--- config.mk ---
export PLATFORM = asap7
export DESIGN_NAME = sort_frame_tx_flat
export DESIGN_NICKNAME = d
export VERILOG_FILES = /design/src/rtl/sort_frame_tx_pkg.sv /design/src/rtl/sort_frame_tx_if.sv /design/src/rtl/sort_frame_tx_minmax4.sv /design/src/rtl/sort_frame_tx.sv /design/src/flat_wrapper.sv
export SDC_FILE = /design/constraint.sdc
export NUM_CORES = 1
export LEC_CHECK = 0
export BUFFER_PORTS_ARGS = -buffer_cell BUFx3_ASAP7_75t_R
export CAP_MARGIN = 5
export CORE_MARGIN = 3
export CORE_UTILIZATION = 65
export CORNER = BC
export CTS_CLUSTER_DIAMETER = 50
export DETAILED_ROUTE_END_ITERATION = 8
export PLACE_DENSITY_LB_ADDON = 0.12
export REMOVE_ABC_BUFFERS = 1
export SKIP_LAST_GASP = 1
export SLEW_MARGIN = 15
export SYNTH_ARGS = -nofsm -noshare
export SYNTH_HDL_FRONTEND = slang
export SYNTH_SLANG_ARGS = --single-unit
--- constraint.sdc ---
# times in ps, capacitances in fF
create_clock -name clk -period 960 [get_ports clk]
set_input_delay 48 -clock clk [delete_from_list [all_inputs] [get_ports clk]]
set_output_delay 48 -clock clk [all_outputs]
set_load 3 [all_outputs]
--- src/rtl/sort_frame_tx_pkg.sv ---
// Shared definitions for the sorter frame transmitter: widths, frame length
// and the FSM state encoding.
package sort_frame_tx_pkg;

  localparam int SORT_W      = 8;
  localparam int FRAME_BEATS = 5;
  localparam int IDX_W       = 3;

  // Index of the checksum trailer, the last beat of a frame.
  localparam logic [IDX_W-1:0] LAST_IDX = IDX_W'(FRAME_BEATS - 1);

  typedef enum logic {
    ST_IDLE = 1'b0,
    ST_SEND = 1'b1
  } state_e;

endpackage

--- src/rtl/sort_frame_tx_if.sv ---
// Valid/ready byte stream carrying one sorter frame: four data beats followed
// by an XOR trailer flagged with dout_last.
interface sort_frame_tx_if
  import sort_frame_tx_pkg::*;
#(
  parameter int W = SORT_W
) ();

  logic [W-1:0] dout;
  logic         dout_valid;
  logic         dout_ready;
  logic         dout_last;

  modport master (
    output dout,
    output dout_valid,
    output dout_last,
    input  dout_ready
  );

  modport slave (
    input  dout,
    input  dout_valid,
    input  dout_last,
    output dout_ready
  );

endinterface

--- src/rtl/sort_frame_tx_minmax4.sv ---
// Combinational minimum and maximum of four unsigned values, used to derive
// the spread of a captured sorter snapshot.
module sort_minmax4
  import sort_frame_tx_pkg::*;
#(
  parameter int W = SORT_W
) (
  input  logic [W-1:0] a,
  input  logic [W-1:0] b,
  input  logic [W-1:0] c,
  input  logic [W-1:0] d,
  output logic [W-1:0] minV,
  output logic [W-1:0] maxV
);

  logic [W-1:0] minAb;
  logic [W-1:0] maxAb;
  logic [W-1:0] minCd;
  logic [W-1:0] maxCd;

  // Two-level compare tree: pairwise first, then the pair winners.
  always_comb begin
    minAb = (a < b) ? a : b;
    maxAb = (a < b) ? b : a;
    minCd = (c < d) ? c : d;
    maxCd = (c < d) ? d : c;
    minV  = (minAb < minCd) ? minAb : minCd;
    maxV  = (maxAb < maxCd) ? maxCd : maxAb;
  end

endmodule

--- src/rtl/sort_frame_tx.sv ---
// Snapshot serialiser for the four-register sorter. A snap in IDLE captures
// ra..rd, their XOR checksum and their spread, then streams the frame as
// five valid/ready beats. All interface outputs come straight from flops.
module sort_frame_tx
  import sort_frame_tx_pkg::*;
#(
  parameter int W = SORT_W
) (
  input  logic            clk,
  input  logic            reset,
  input  logic [W-1:0]    ra,
  input  logic [W-1:0]    rb,
  input  logic [W-1:0]    rc,
  input  logic [W-1:0]    rd,
  input  logic            snap,
  sort_frame_tx_if.master tx,
  output logic            busy,
  output logic [W-1:0]    frame_range,
  output logic            overrun
);

  state_e           state_q;
  logic [IDX_W-1:0] idx_q;
  logic [IDX_W-1:0] idx_d;
  logic [W-1:0]     beatBuf_q [0:3];
  logic [W-1:0]     chk_q;
  logic [W-1:0]     chk_d;
  logic [W-1:0]     range_q;
  logic [W-1:0]     range_d;
  logic [W-1:0]     dout_q;
  logic [W-1:0]     beat_d;
  logic             valid_q;
  logic             last_q;
  logic             overrun_q;
  logic [W-1:0]     minV;
  logic [W-1:0]     maxV;

  sort_minmax4 #(.W(W)) u_minmax (
    .a    (ra),
    .b    (rb),
    .c    (rc),
    .d    (rd),
    .minV (minV),
    .maxV (maxV)
  );

  // Next beat index and the value that beat will present, plus capture values.
  always_comb begin
    idx_d   = idx_q + IDX_W'(1);
    beat_d  = (idx_d == LAST_IDX) ? chk_q : beatBuf_q[idx_d[1:0]];
    chk_d   = ra ^ rb ^ rc ^ rd;
    range_d = maxV - minV;
  end

  // Frame FSM: capture on snap, advance one beat per accepted transfer.
  always_ff @(posedge clk or negedge reset) begin
    if (!reset) begin
      state_q      <= ST_IDLE;
      idx_q        <= '0;
      beatBuf_q[0] <= '0;
      beatBuf_q[1] <= '0;
      beatBuf_q[2] <= '0;
      beatBuf_q[3] <= '0;
      chk_q        <= '0;
      range_q      <= '0;
      dout_q       <= '0;
      valid_q      <= 1'b0;
      last_q       <= 1'b0;
      overrun_q    <= 1'b0;
    end else begin
      case (state_q)
        ST_IDLE: begin
          if (snap) begin
            beatBuf_q[0] <= ra;
            beatBuf_q[1] <= rb;
            beatBuf_q[2] <= rc;
            beatBuf_q[3] <= rd;
            chk_q        <= chk_d;
            range_q      <= range_d;
            idx_q        <= '0;
            dout_q       <= ra;
            valid_q      <= 1'b1;
            last_q       <= 1'b0;
            state_q      <= ST_SEND;
          end
        end
        ST_SEND: begin
          if (snap) begin
            overrun_q <= 1'b1;
          end
          if (idx_q > LAST_IDX) begin
            state_q <= ST_IDLE;
            idx_q   <= '0;
            dout_q  <= '0;
            valid_q <= 1'b0;
            last_q  <= 1'b0;
          end else if (tx.dout_ready) begin
            if (idx_q == LAST_IDX) begin
              state_q <= ST_IDLE;
              idx_q   <= '0;
              dout_q  <= '0;
              valid_q <= 1'b0;
              last_q  <= 1'b0;
            end else begin
              idx_q  <= idx_d;
              dout_q <= beat_d;
              last_q <= (idx_d == LAST_IDX);
            end
          end
        end
        default: begin
          state_q <= ST_IDLE;
        end
      endcase
    end
  end

  assign tx.dout       = dout_q;
  assign tx.dout_valid = valid_q;
  assign tx.dout_last  = last_q;
  assign busy          = (state_q == ST_SEND);
  assign frame_range   = range_q;
  assign overrun       = overrun_q;

endmodule

--- src/flat_wrapper.sv ---
// flat-port wrapper written by rule: the top's interface ports become plain ports
module sort_frame_tx_flat import sort_frame_tx_pkg::*;
#(
  parameter int W = SORT_W
)
  (clk, reset, ra, rb, rc, rd, snap, busy, frame_range, overrun, tx_dout, tx_dout_valid, tx_dout_last, tx_dout_ready);
  sort_frame_tx_if #(.W(W)) tx_i ();
  input  logic clk;
  input  logic reset;
  input  logic [W-1:0] ra;
  input  logic [W-1:0] rb;
  input  logic [W-1:0] rc;
  input  logic [W-1:0] rd;
  input  logic snap;
  output logic busy;
  output logic [W-1:0] frame_range;
  output logic overrun;
  output wire logic [$bits(tx_i.dout)-1:0] tx_dout;
  output wire logic [$bits(tx_i.dout_valid)-1:0] tx_dout_valid;
  output wire logic [$bits(tx_i.dout_last)-1:0] tx_dout_last;
  input wire logic [$bits(tx_i.dout_ready)-1:0] tx_dout_ready;
  assign tx_dout = tx_i.dout;
  assign tx_dout_valid = tx_i.dout_valid;
  assign tx_dout_last = tx_i.dout_last;
  assign tx_i.dout_ready = tx_dout_ready;
  sort_frame_tx #(.W(W)) u_core (.clk(clk), .reset(reset), .ra(ra), .rb(rb), .rc(rc), .rd(rd), .snap(snap), .tx(tx_i), .busy(busy), .frame_range(frame_range), .overrun(overrun));
endmodule
Word-level counts from Yosys, hierarchy flattened
Cells that the tools add are included.
{ "word_totals": {"output_inout_bits": 20, "ff_bits": 63, "wordCells": 69, "input_bits": 36} }
{ "op_classes": {"add_sub_neg": 2, "n_eq_ne": 5, "n_reduce_logical": 4, "n_bitwise": 5, "magnitude_cmp": 6, "mux": 35} }
{ "op_table": {"columns": ["operator", "n"], "rows": [
  ["$mux W8", 13],
  ["$lt A8 B8 Y1", 4],
  ["$xor A8 B8 Y8", 3],
  ["$bmux W8 S2", 1],
  ["$pmux W8 S2", 1],
  ["$mux W1", 12],
  ["$mux W3", 4],
  ["$sub A8 B8 Y8", 1],
  ["$eq A3 B3 Y1 const B", 2],
  ["$ne A3 B3 Y1 const B", 2],
  ["$pmux W1 S2", 3],
  ["$pmux W3 S2", 1],
  ["$reduce_and A2 Y1", 3],
  ["$add A3 B1 Y3 const B", 1],
  ["$ge A3 B3 Y1 const B", 1],
  ["$gt A3 B3 Y1 const B", 1],
  ["$not A2 Y3", 1],
  ["$reduce_and A3 Y1", 1],
  ["$ne A2 B2 Y1 const B", 1],
  ["$not A1 Y1", 1]
]} }

Longest topological paths before layout
Gate-level depths: netlist (run 1).
{ "logic_depth": {"ltp_word": 10, "ltp_mapped": 21, "mapped_depth_nobuf": 16} }

Cells and area by module
A second synthesis (run 1) with hierarchy kept.
{ "hier_totals": {"hier_cells": 603, "area_unflattened_um2": 77.799} }
{ "modules_own_cells": {"columns": ["module", "cells_each", "area_per_inst_um2", "n_inst", "seq_area_each_um2"], "rows": [
  ["sort_frame_tx", 330, 48.231, 1, 20.470],
  ["sort_minmax4", 273, 29.568, 1, 0.000]
]} }

Worst setup path before layout (run 1)
No wires, ideal clock.
{ "synth_path": {"path_type": "input to register", "startpoint": "input rc[3]", "endpoint": "register u_core.range_q[6], in the netlist u_core.frame_range[6]", "n_path_buf": 4, "arrival_time_ps": 449.0, "path_slack_ps": 504.2, "required_ps": 953.2, "setup_ps": 6.8, "cell_stages": 20, "cell_sequence": "BUFx6f -> XNOR2x1 -> AND2x2 -> OA211x2 -> OA21x2 -> BUFx6f -> OR4x1 -> OA211x2 -> OR3x1 -> OR4x1 -> BUFx3 -> AND3x1 -> OA211x2 -> BUFx3 -> FAx1 -> MAJx2 -> MAJx2 -> MAJx2 -> AND4x1 -> NOR3x1"} }
{ "synth_via": {"elab_chain_cells": 5, "word_cells_on_any_way": 8, "cone_classes": "1 x add/sub; 3 x order compare; 4 x mux"} }
{ "synth_lines": {"columns": ["element", "line_no", "text"], "rows": [
  ["start: declaration", "flat_wrapper.sv:12", "input logic [W-1:0] rc;"],
  ["$lt A8 B8 Y1", "sort_frame_tx_minmax4.sv:25, sort_frame_tx_minmax4.sv:26", null],
  ["$mux W8, on equally long branches", "sort_frame_tx_minmax4.sv:26, sort_frame_tx_minmax4.sv:25", null],
  ["$lt A8 B8 Y1, on equally long branches", "sort_frame_tx_minmax4.sv:28, sort_frame_tx_minmax4.sv:27", null],
  ["$mux W8, on equally long branches", "sort_frame_tx_minmax4.sv:28, sort_frame_tx_minmax4.sv:27", null],
  ["$sub A8 B8 Y8 *", "sort_frame_tx.sv:52", "range_d = maxV - minV;"],
  ["end signal: assignment", "sort_frame_tx.sv:79", "range_q <= range_d;"],
  ["end: declaration", "sort_frame_tx.sv:28", "logic [W-1:0] range_q;"]
]} }
Mark *: on every way between the ends. The rest lies on a longest branch, timed or not.
A chain may end at the register's enable or synchronous reset.

Final worst setup path (run 1)
{ "layout_path": {"startpoint": "input ra[6]", "endpoint": "register u_core.range_q[6], in the netlist u_core.frame_range[6]"} }
{ "layout_via": {"elab_chain_cells": 5, "word_cells_on_any_way": 8, "cone_classes": "1 x add/sub; 3 x order compare; 4 x mux"} }
{ "layout_lines": {"columns": ["element", "line_no", "text"], "rows": [
  ["start: declaration", "flat_wrapper.sv:10", "input logic [W-1:0] ra;"],
  ["$lt A8 B8 Y1", "sort_frame_tx_minmax4.sv:23, sort_frame_tx_minmax4.sv:24", null],
  ["$mux W8, on equally long branches", "sort_frame_tx_minmax4.sv:24, sort_frame_tx_minmax4.sv:23", null],
  ["$lt A8 B8 Y1, on equally long branches", "sort_frame_tx_minmax4.sv:28, sort_frame_tx_minmax4.sv:27", null],
  ["$mux W8, on equally long branches", "sort_frame_tx_minmax4.sv:28, sort_frame_tx_minmax4.sv:27", null],
  ["$sub A8 B8 Y8 *", "sort_frame_tx.sv:52", null]
]} }
Marks and branches as above.

==> results of run 1 <==
==> power groups by stage <==
stage               logic (uW)  registers [uW]  clock network, uW
floorplan                  294             182                  0
global placement           350             188                  0
detailed placement         354             189                  0
CTS                        355             186               47.6
global route               369             189               49.3
finish                     356             187               47.3
==> registers in the layout, indices dropped and copies added, names as in the netlist <==
signal and cells:
u_core.beatBuf_q 24, u_core.busy 1, u_core.chk_q 8, u_core.frame_range 8, u_core.idx_q 2, u_core.overrun 1
u_core.tx.dout 8, u_core.tx.dout_last 1, u_core.tx.dout_valid 1
==> critical path, delay by kind of cell <==
kind	cells	cell delay, ps
XOR/XNOR	1	29
AO/OA/AOI/OAI	3	106
adder cells (fa/ha/maj)	4	91
buffers and inverters	1	13
AND/OR/NAND/NOR	8	195
==> path summary, 6_finish.rpt <==
| path | startpoint | end | slack, ps |
|---|---|---|---|
| max | ra[6] | u_core.frame_range[6]$_DFFE_PN0P_ | 504 |
| min | reset | u_core.idx_q[0]$_DFFE_PN0P_ | 10 |
| max reg2reg | u_core.idx_q[1]$_DFFE_PN0P_ | u_core.tx.dout[3]$_DFFE_PN0P_ | 688 |
| min reg2reg | u_core.tx.dout[3]$_DFFE_PN0P_ | u_core.tx.dout[3]$_DFFE_PN0P_ | 40 |
| max in group asynchronous | reset | u_core.chk_q[7]$_DFFE_PN0P_ | 909 |
| min in group clk | rb[4] | u_core.beatBuf_q[20]$_DFFE_PN0P_ | 14 |
==> placed cells by master (no fill, tap or decap), types with 5 or more instances in the layout <==
master,synthesis,final
AO21x1,65,65
INVx1,58,58
BUFx3,7,55
DFFASRHQNx1,54,54
TIEHIx1,1,54
NOR2x1,38,38
OA21x2,32,32
NAND2x1,28,28
AND3x1,27,27
AND2x2,27,27
XNOR2x2,26,26
AOI21x1,18,18
OA211x2,17,17
AND4x1,15,15
OR2x2,15,15
OAI21x1,14,14
AOI22x1,13,13
XOR2x2,12,12
OA22x2,11,11
OR3x1,9,9
AO221x1,8,8
MAJx2,7,7
AO32x1,7,7
OR4x1,7,7
XNOR2x1,5,5
BUFx4,0,5
==> cell families after synthesis <==
group	count (synthesis)
compound gates	205
simple gates	175
buf+inv	95
flops	54
xor+xnor	43
fa+ha+maj	8
other cells	1
==> stage by stage <==
step | power [uW] | util, % | instances
finish | 590 | 74.6 | 736
global route | 607 | 74.6 | 736
CTS | 589 | 74.6 | 736
detailed placement | 543 | 73.6 | 728
global placement | 538 | 73.6 | 728
floorplan | 477 | - | 597
==> area by class of cell <==
| type | count | area, sq um | share of cell area (%) |
|---|---|---|---|
| sequential | 54 | 20.5 | 25.2 |
| tie | 54 | 2.36 | 2.90 |
| inverter | 58 | 2.54 | 3.12 |
| clock inverter | 3 | 0.510 | 0.627 |
| tap | 76 | 2.22 | 2.72 |
| timing repair buffer | 55 | 4.81 | 5.91 |
| clock buffer | 5 | 0.510 | 0.627 |
| multi-input combinational | 431 | 48.0 | 58.9 |
==> routing by layer <==
| metal | GRT usage, % | wire (microns) | vias up |
|---|---|---|---|
| M5 | 1.36 | 44 | 0 |
| M1 | - | - | 2135 |
| M3 | 14.5 | 844 | 454 |
| M6 | 0 | 0 | 0 |
| M4 | 2.13 | 218 | 39 |
| M2 | 16.2 | 600 | 3168 |
| M7 | 0 | 0 | - |
==> results.cfg, run 1 <==
[routing]
drt_iter0_markers = 149
dr.pass1.iters = 4
routedWlPerCell_microns = 2.32
wirelength_mm = 1.71
drc_errors = 0
viasPerCell = 7.88
antenna_left = 0
num_vias = 5796

[synthesis]
synth_cell_type_count = 43
synth_xor_area_share_pct = 9.39
yosys.cell_count.top_type = AO21x1
yosys.area.top_type = DFFASRHQNx1
synthTopCellsByCount = 65 x AO21x1, 58 x INVx1, 54 x DFFASRHQNx1
ys_async_sr_fraction_pct = 100
synth_top_area_share_pct = 27.6
yosys_warnings = 1
synth_fa_ha_area_share_pct = 1.51
synth_area_leaders = DFFASRHQNx1 28%, AO21x1 7.7%, XNOR2x2 5.6%, NOR2x1 4.5%, OA21x2 4.4%
synthCells = 581
synth_comb_area_leader = compound AO/OA/AOI/OAI gates
synth_compound_area_share_pct = 31.9
syn_area_per_cell_sq_um = 0.128
ys_ff_latch = 54
synthFlopType = DFFASRHQNx1
syn_area_sq_um = 74.2
synthSimpleGateAreaFrac_pct = 21.9
ys_seq_area_share_pct = 27.6

[clock_network]
cts_max_path_buffers = 2
postCtsResizedCells = 0
clk_pin_slew_ps = 26
htree_num_levels = 2
clk_latency_ps = 47
cts.sinks = 54
cts_buffers = 5
postCtsSetupRepairBufs = 0
cts-root-buf = BUFx4
hold_buffers = 0
cts_tree = done

[placement]
place_congestion = 0.600
placed_area_sq_um = 80.4
port_buffers = 55
dpl.hpwl_mm = 1.34
pre_cts_ws_ps = 458

[global_routing]
grt_pass1_vias = 5090
grt_overflow_total = 0
grt_pass1_wl_mm = 2.64
grt_max_degree = 63
track_usage_pct = 7.08

[pwr]
pwr-share-clk_pct = 8.0
seq_power_share_pct = 31.7
intPower_uw = 349
vdd_ir_drop_max_uv = 3760
leakagePower_uw = 0.0452
combPwrFrac_pct = 60.3
p_sw_uw = 240
switching_share_pct = 40.8
powerDensity_nw_per_um2 = 7240

[sta]
rsz0062_at_grt = false
clock_skew_ps = 5.11
finalMaxSlewViolations = 0
min_period_ps = 456
whs_ps = 10.0
tns_ps = 0
hold_viol = 0
slew_headroom_pct = 24.0
setup_viol = 0
layout_setup_ws_ps = 504
fin_crit_sh_pct = 47.5
worst_pin_slew_ps = 243
fmaxAchievable_mhz = 2190

[floorplanning]
coreArea_sq_um = 109
rows = 38
start_util_pct = 68.0
die_area_sq_um = 278
ios = 56
die_h_microns = 16.7
die_w_microns = 16.7

[finish]
syn2layout_area_growth_pct = 9.71
diodes = 0
layout.nets = 696
fill_cells = 589
final_area_sq_um = 81.4
drive_gt1_share_pct = 33.6

[worst_setup_path]
slowest_delay_ps = 53
r2r_cells = 6
path_common_cell = MAJx2
worst_path_max_delay_cell = AO32x1
path_cells = BUFx3, XNOR2x2, AND2x2, AO32x1, AND2x2, OR4x1, AO32x1, OR3x1, OR4x1, NAND2x2, AO21x2, FAx1, MAJx2, MAJx2, MAJx2, AND4x1, NOR3x1
crit_required_ps = 993
end_kind = flop
crit_path_max_fanout = 15
worstSetupPathType = in -> reg
startpoint_type = input port
worstPathArrival_ps = 490

[run_status]
status = completed

[hold_path]
hold_class = in -> async

[run]
max_cap_violations = 0
No activity file was read; power rests on OpenSTA's default activity.
==> run 2: changes to the inputs <==
ABC_AREA = 1   (was default)
CORE_UTILIZATION = 62   (was 65)
clock period = 440 ps   (was 960 ps; I/O delays follow)
==> run 2 against run 1 <==
Clock skew down 2.1 ps. Combinational power grew 150%. Clock-buffer cell count increased by 1. Routed wire length rose by 17%. Clock power up 140%. Flip-flop and latch count is the same. Die area rose by 19%. Register-to-register slack lost 560 ps. Global-route usage is 0.23 points higher. Critical endpoint is now u_core.frame_range[4]$_DFFE_PN0P_. Highest routed layer unchanged.
==> results.cfg, run 2 <==
[run_status]
status = completed

[pwr]
powerDensity_nw_per_um2 = 13600
intPower_uw = 743
switching_share_pct = 46.0
vdd_ir_drop_max_uv = 3640
pwr-share-clk_pct = 8.3
leakagePower_uw = 0.0584
power_uw = 1380
seq_power_share_pct = 27.5
p_sw_uw = 634
combPwrFrac_pct = 64.2

[finish]
syn2layout_area_growth_pct = 9.28
final_area_sq_um = 101
drive_gt1_share_pct = 23.5
diodes = 0
largest-register = u_core.beatBuf_q
layout_common_cells = 191 x NAND2x1, 88 x NOR2x1, 86 x INVx1
utilization_pct = 70.0
layout_commonest_cell = NAND2x1
largest_reg_flops = 24
layout.nets = 930

[floorplanning]
coreArea_sq_um = 145
rows = 44
die_h_microns = 18.2
start_util_pct = 64.0
die_area_sq_um = 333
die_w_microns = 18.2
ios = 56

[clock_network]
cts_tree = done
htree_num_levels = 2
clk_pin_slew_ps = 23
cts.sinks = 54
postCtsResizedCells = 0
cts-root-buf = BUFx4
clk_latency_ps = 46
cts_buffers = 5
cts_max_path_buffers = 2
postCtsSetupRepairBufs = 0
hold_buffers = 12

[sta]
clock_skew_ps = 3.00
rsz0062_at_grt = false
fmaxAchievable_mhz = 2550
worst_pin_slew_ps = 165
slew_headroom_pct = 48.6
setup_viol = 0
tns_ps = 0
layout_setup_ws_ps = 47.4
fin_crit_sh_pct = 89.2
min_period_ps = 393
finalMaxSlewViolations = 0
hold_viol = 0

[placement]
pre_cts_ws_ps = 13.9
port_buffers = 55
place_congestion = 0.554
placed_area_sq_um = 98.9
dpl.hpwl_mm = 1.64

[synthesis]
synthCells = 794
synth_cell_type_count = 35
yosys.cell_count.top_type = NAND2x1
yosys_warnings = 1
synth_top_area_share_pct = 22.1
synthTopCellsByCount = 191 x NAND2x1, 88 x NOR2x1, 86 x INVx1
syn_area_per_cell_sq_um = 0.117
ys_seq_area_share_pct = 22.1
ys_ff_latch = 54
yosys.area.top_type = DFFASRHQNx1
ys_async_sr_fraction_pct = 100
synthFlopType = DFFASRHQNx1
synth_area_leaders = DFFASRHQNx1 22%, NAND2x1 18%, NOR2x1 8.3%, OAI21x1 7.8%, XOR2x2 5.0%
syn_area_sq_um = 92.8

[run]
max_cap_violations = 0

[routing]
antenna_left = 0
wirelength_mm = 2.00
drt_iter0_markers = 114
viasPerCell = 6.89
drc_errors = 0
dr.pass1.iters = 3
routedWlPerCell_microns = 2.04
num_vias = 6770

[global_routing]
grt_overflow_total = 0
grt_max_degree = 55
track_usage_pct = 7.31
grt_pass1_vias = 6201
grt_pass1_wl_mm = 3.15

[worst_setup_path]
startpoint_type = input port
crit_required_ps = 473
worstSetupPathType = in -> reg
end_kind = flop
worstPathArrival_ps = 425
crit_path_max_fanout = 13

[hold_path]
hold_class = in -> reg
[run 2: metal layers]
metal	track usage [%]	vias to the layer above	wire, microns
M1	-	2611	-
M5	1.61	0	51
M7	0	-	0
M2	16.5	3766	712
M4	1.96	37	226
M6	0	0	0
M3	15.1	356	1010
[run 2: final timing paths]
kind | cells past startpoint | endpoint | from | slack [ps]
setup / recovery | 24 | u_core.frame_range[4]$_DFFE_PN0P_ | rc[0] | 47
hold / removal | 3 | u_core.beatBuf_q[2]$_DFFE_PN0P_ | rd[2] | 2
setup reg to reg | 7 | u_core.tx.dout_last$_DFFE_PN0P_ | u_core.idx_q[0]$_DFFE_PN0P_ | 132
hold reg to reg | 1 | u_core.tx.dout[0]$_DFFE_PN0P_ | u_core.tx.dout[0]$_DFFE_PN0P_ | 40
max in group asynchronous | 3 | u_core.beatBuf_q[1]$_DFFE_PN0P_ | reset | 387
min in group asynchronous | 3 | u_core.frame_range[6]$_DFFE_PN0P_ | reset | 6
[run 2: critical path, stage by stage]
cell	delay, ps
BUFx2	11
BUFx3	17
INVx1	15
NAND2x1	13
AOI21x1	11
OAI21x1	15
NAND2x2	17
NAND2x2	32
NAND2x1	12
NAND2x1	24
XOR2x2	32
NAND2x1	7
NOR2x1	9
AOI21x1	22
NAND2x1	17
OAI21x1	14
NAND2x1	15
INVx1	14
FAx1	24
INVx1	12
AOI21x1	12
OAI21x1	12
XOR2x2	26
AO21x1	13
[run 2: cell type report]
| class | instances | area, sq um |
|---|---|---|
| Tie cell | 54 | 2.36 |
| Clock buffer | 6 | 0.744 |
| Sequential cell | 54 | 20.5 |
| Clock inverter | 2 | 0.423 |
| Timing Repair Buffer | 92 | 7.95 |
| Multi-Input combinational cell | 589 | 62.5 |
| Tap cell | 88 | 2.57 |
| Inverter | 97 | 4.43 |
| Fill cell | 798 | 43.5 |
[run 2: cell families after synthesis]
group	Yosys count	share of synthesized area (%)
and+or+nand+nor	351	35.7
other	1	0.0471
AOI/OAI and AO/OA	188	22.8
DFF	54	22.1
xor gates and xnor gates	48	8.42
adders and majority gates	2	0.361
buffers and inverters	150	10.6
[run 2: through the flow]
stage / hold slack, ps / std cells
global placement: 39.2 / 955
global route: 0.501 / 982
finish: 1.69 / 982
CTS: 0.0449 / 975
floorplan: 5.10 / 794
detailed placement: 39.2 / 955
[run 2: power groups by stage]
stage,Clock [uW],Sequential [uW],Combinational [uW]
after floorplan,0,381,710
after global placement,0,382,870
after detailed placement,0,384,879
after CTS,116,377,884
after global routing,122,382,923
final,115,378,884
==> run 3: changes to the inputs <==
RECOVER_POWER = 100   (was default)
==> run 3 against run 2 <==
Die area unchanged. Worst setup slack got worse by 15 ps. Worst hold slack got worse by 0.22 ps.
==> results.cfg, run 3 (synthesized netlist as in run 2, its figures left out) <==
[routing]
num_vias = 6754
viasPerCell = 6.88
antenna_left = 0
routedWlPerCell_microns = 2.03
drc_errors = 0
wirelength_mm = 1.99
dr.pass1.iters = 3
drt_iter0_markers = 107

[floorplanning]
die_w_microns = 18.2
coreArea_sq_um = 145
rows = 44
ios = 56
start_util_pct = 64.0
die_area_sq_um = 333
die_h_microns = 18.2

[sta]
clock_skew_ps = 3.06
whs_ps = 1.47
finalMaxSlewViolations = 0
min_period_ps = 408
slew_headroom_pct = 35.5
worst_pin_slew_ps = 206
hold_viol = 0
fmaxAchievable_mhz = 2450
setup_viol = 0
rsz0062_at_grt = false
fin_crit_sh_pct = 92.7

[pwr]
powerDensity_nw_per_um2 = 13500
vdd_ir_drop_max_uv = 3630
leakagePower_uw = 0.0577

[global_routing]
grt_max_degree = 55
grt_pass1_wl_mm = 3.15
grt_overflow_total = 0
grt_pass1_vias = 6201
track_usage_pct = 7.31

[clock_network]
cts_max_path_buffers = 2
clk_latency_ps = 46
cts-root-buf = BUFx4
postCtsResizedCells = 0
cts_tree = done
clk_pin_slew_ps = 23
postCtsSetupRepairBufs = 0
htree_num_levels = 2
cts.sinks = 54
cts_buffers = 5

[worst_setup_path]
worstPathArrival_ps = 440
critPathBufInv = 6
worstSetupPathType = in -> reg
worst_path_max_delay_cell = BUFx2
startpoint_type = input port
crit_family = compound AO/OA/AOI/OAI gates
crit_path_max_fanout = 12
slowest_delay_ps = 33
end_kind = flop
crit_required_ps = 472
path_common_cell = OAI21x1

[finish]
layout.nets = 930
largest-register = u_core.beatBuf_q
multi_input_area_sq_um = 62.5
syn2layout_area_growth_pct = 8.86
fill_cells = 807
layout_commonest_cell = NAND2x1
diodes = 0
drive_gt1_share_pct = 23.5
largest_reg_flops = 24
seqCellArea_sq_um = 20.5
final_cell_count_no_fill = 982
layout_common_cells = 191 x NAND2x1, 88 x NOR2x1, 86 x INVx1

[run_status]
status = completed

[placement]
port_buffers = 55
dp.cells = 955
dpl.hpwl_mm = 1.64
place_congestion = 0.554

[hold_path]
hold_class = in -> reg

[run]
max_cap_violations = 0
## run 3: changes by cell type in the layout (fill, tap and decap cells not counted)
cell   previous run  this run
BUFx2            19        46
BUFx3            70        43
## run 3: layer usage
metal	part of all wire, %	routed length (microns)	track usage [%]	up-vias
M7	0	0	0	-
M6	0	0	0	0
M5	2.5	49	1.61	0
M4	11	220	1.96	37
M3	51	1010	15.1	352
M2	36	715	16.5	3754
M1	-	-	-	2611
## run 3: worst reg2reg max path, delay by kind of cell, from the launching register on
family / cells / stage delay (ps)
compound gates: 2 / 35
buf+inv: 1 / 45
flops: 1 / 87
simple gates: 4 / 131
## run 3: layout make-up
cell class | instances | area share [%]
clock inverters | 2 | 0.418
inverters | 97 | 4.39
flip-flops and latches | 54 | 20.3
clock buffers | 6 | 0.736
well taps | 88 | 2.54
tie cells | 54 | 2.34
repair buffers | 92 | 7.47
multi-input cells | 589 | 61.9
## run 3: repair_timing
item	4_1_cts	5_1_grt
hold buffers	12	7
endpoints found under the setup margin	0	0
hold endpoints to repair	31	13
## run 3: path summary, 6_finish.rpt
kind / start / to / slack, ps / cells after the start
max: rd[1] / u_core.frame_range[6]$_DFFE_PN0P_ / 32 / 25
min: rd[2] / u_core.beatBuf_q[2]$_DFFE_PN0P_ / 1 / 3
max reg2reg: u_core.idx_q[0]$_DFFE_PN0P_ / u_core.tx.dout_last$_DFFE_PN0P_ / 132 / 7
min reg2reg: u_core.tx.dout[0]$_DFFE_PN0P_ / u_core.tx.dout[0]$_DFFE_PN0P_ / 40 / 1
max in group asynchronous: reset / u_core.beatBuf_q[1]$_DFFE_PN0P_ / 367 / 3
min in group asynchronous: reset / u_core.frame_range[6]$_DFFE_PN0P_ / 24 / 3
## run 3: power by group
group | total, uW | internal (uW) | leakage, uW | switching (uW)
Clock | 115 | 47.3 | 0.000784 | 67.9
Combinational | 869 | 376 | 0.0508 | 493
Sequential | 378 | 307 | 0.00619 | 70.5
Total | 1360 | 731 | 0.0577 | 632
## run 3: stage by stage
| step | TNS, ps | area, sq um | power (uW) | setup WS [ps] | util [%] |
|---|---|---|---|---|---|
| after global placement | 0 | 98.9 | 1250 | 23.2 | 68.2 |
| after CTS | 0 | 101 | 1380 | 52.3 | 69.6 |
| after detailed placement | 0 | 98.9 | 1260 | 13.9 | 68.2 |
| final | 0 | 101 | 1360 | 32.1 | 69.7 |
| after floorplan | -20.7 | 89.8 | 1090 | -12.7 | - |
| after global routing | 0 | 101 | 1410 | 17.8 | 69.7 |
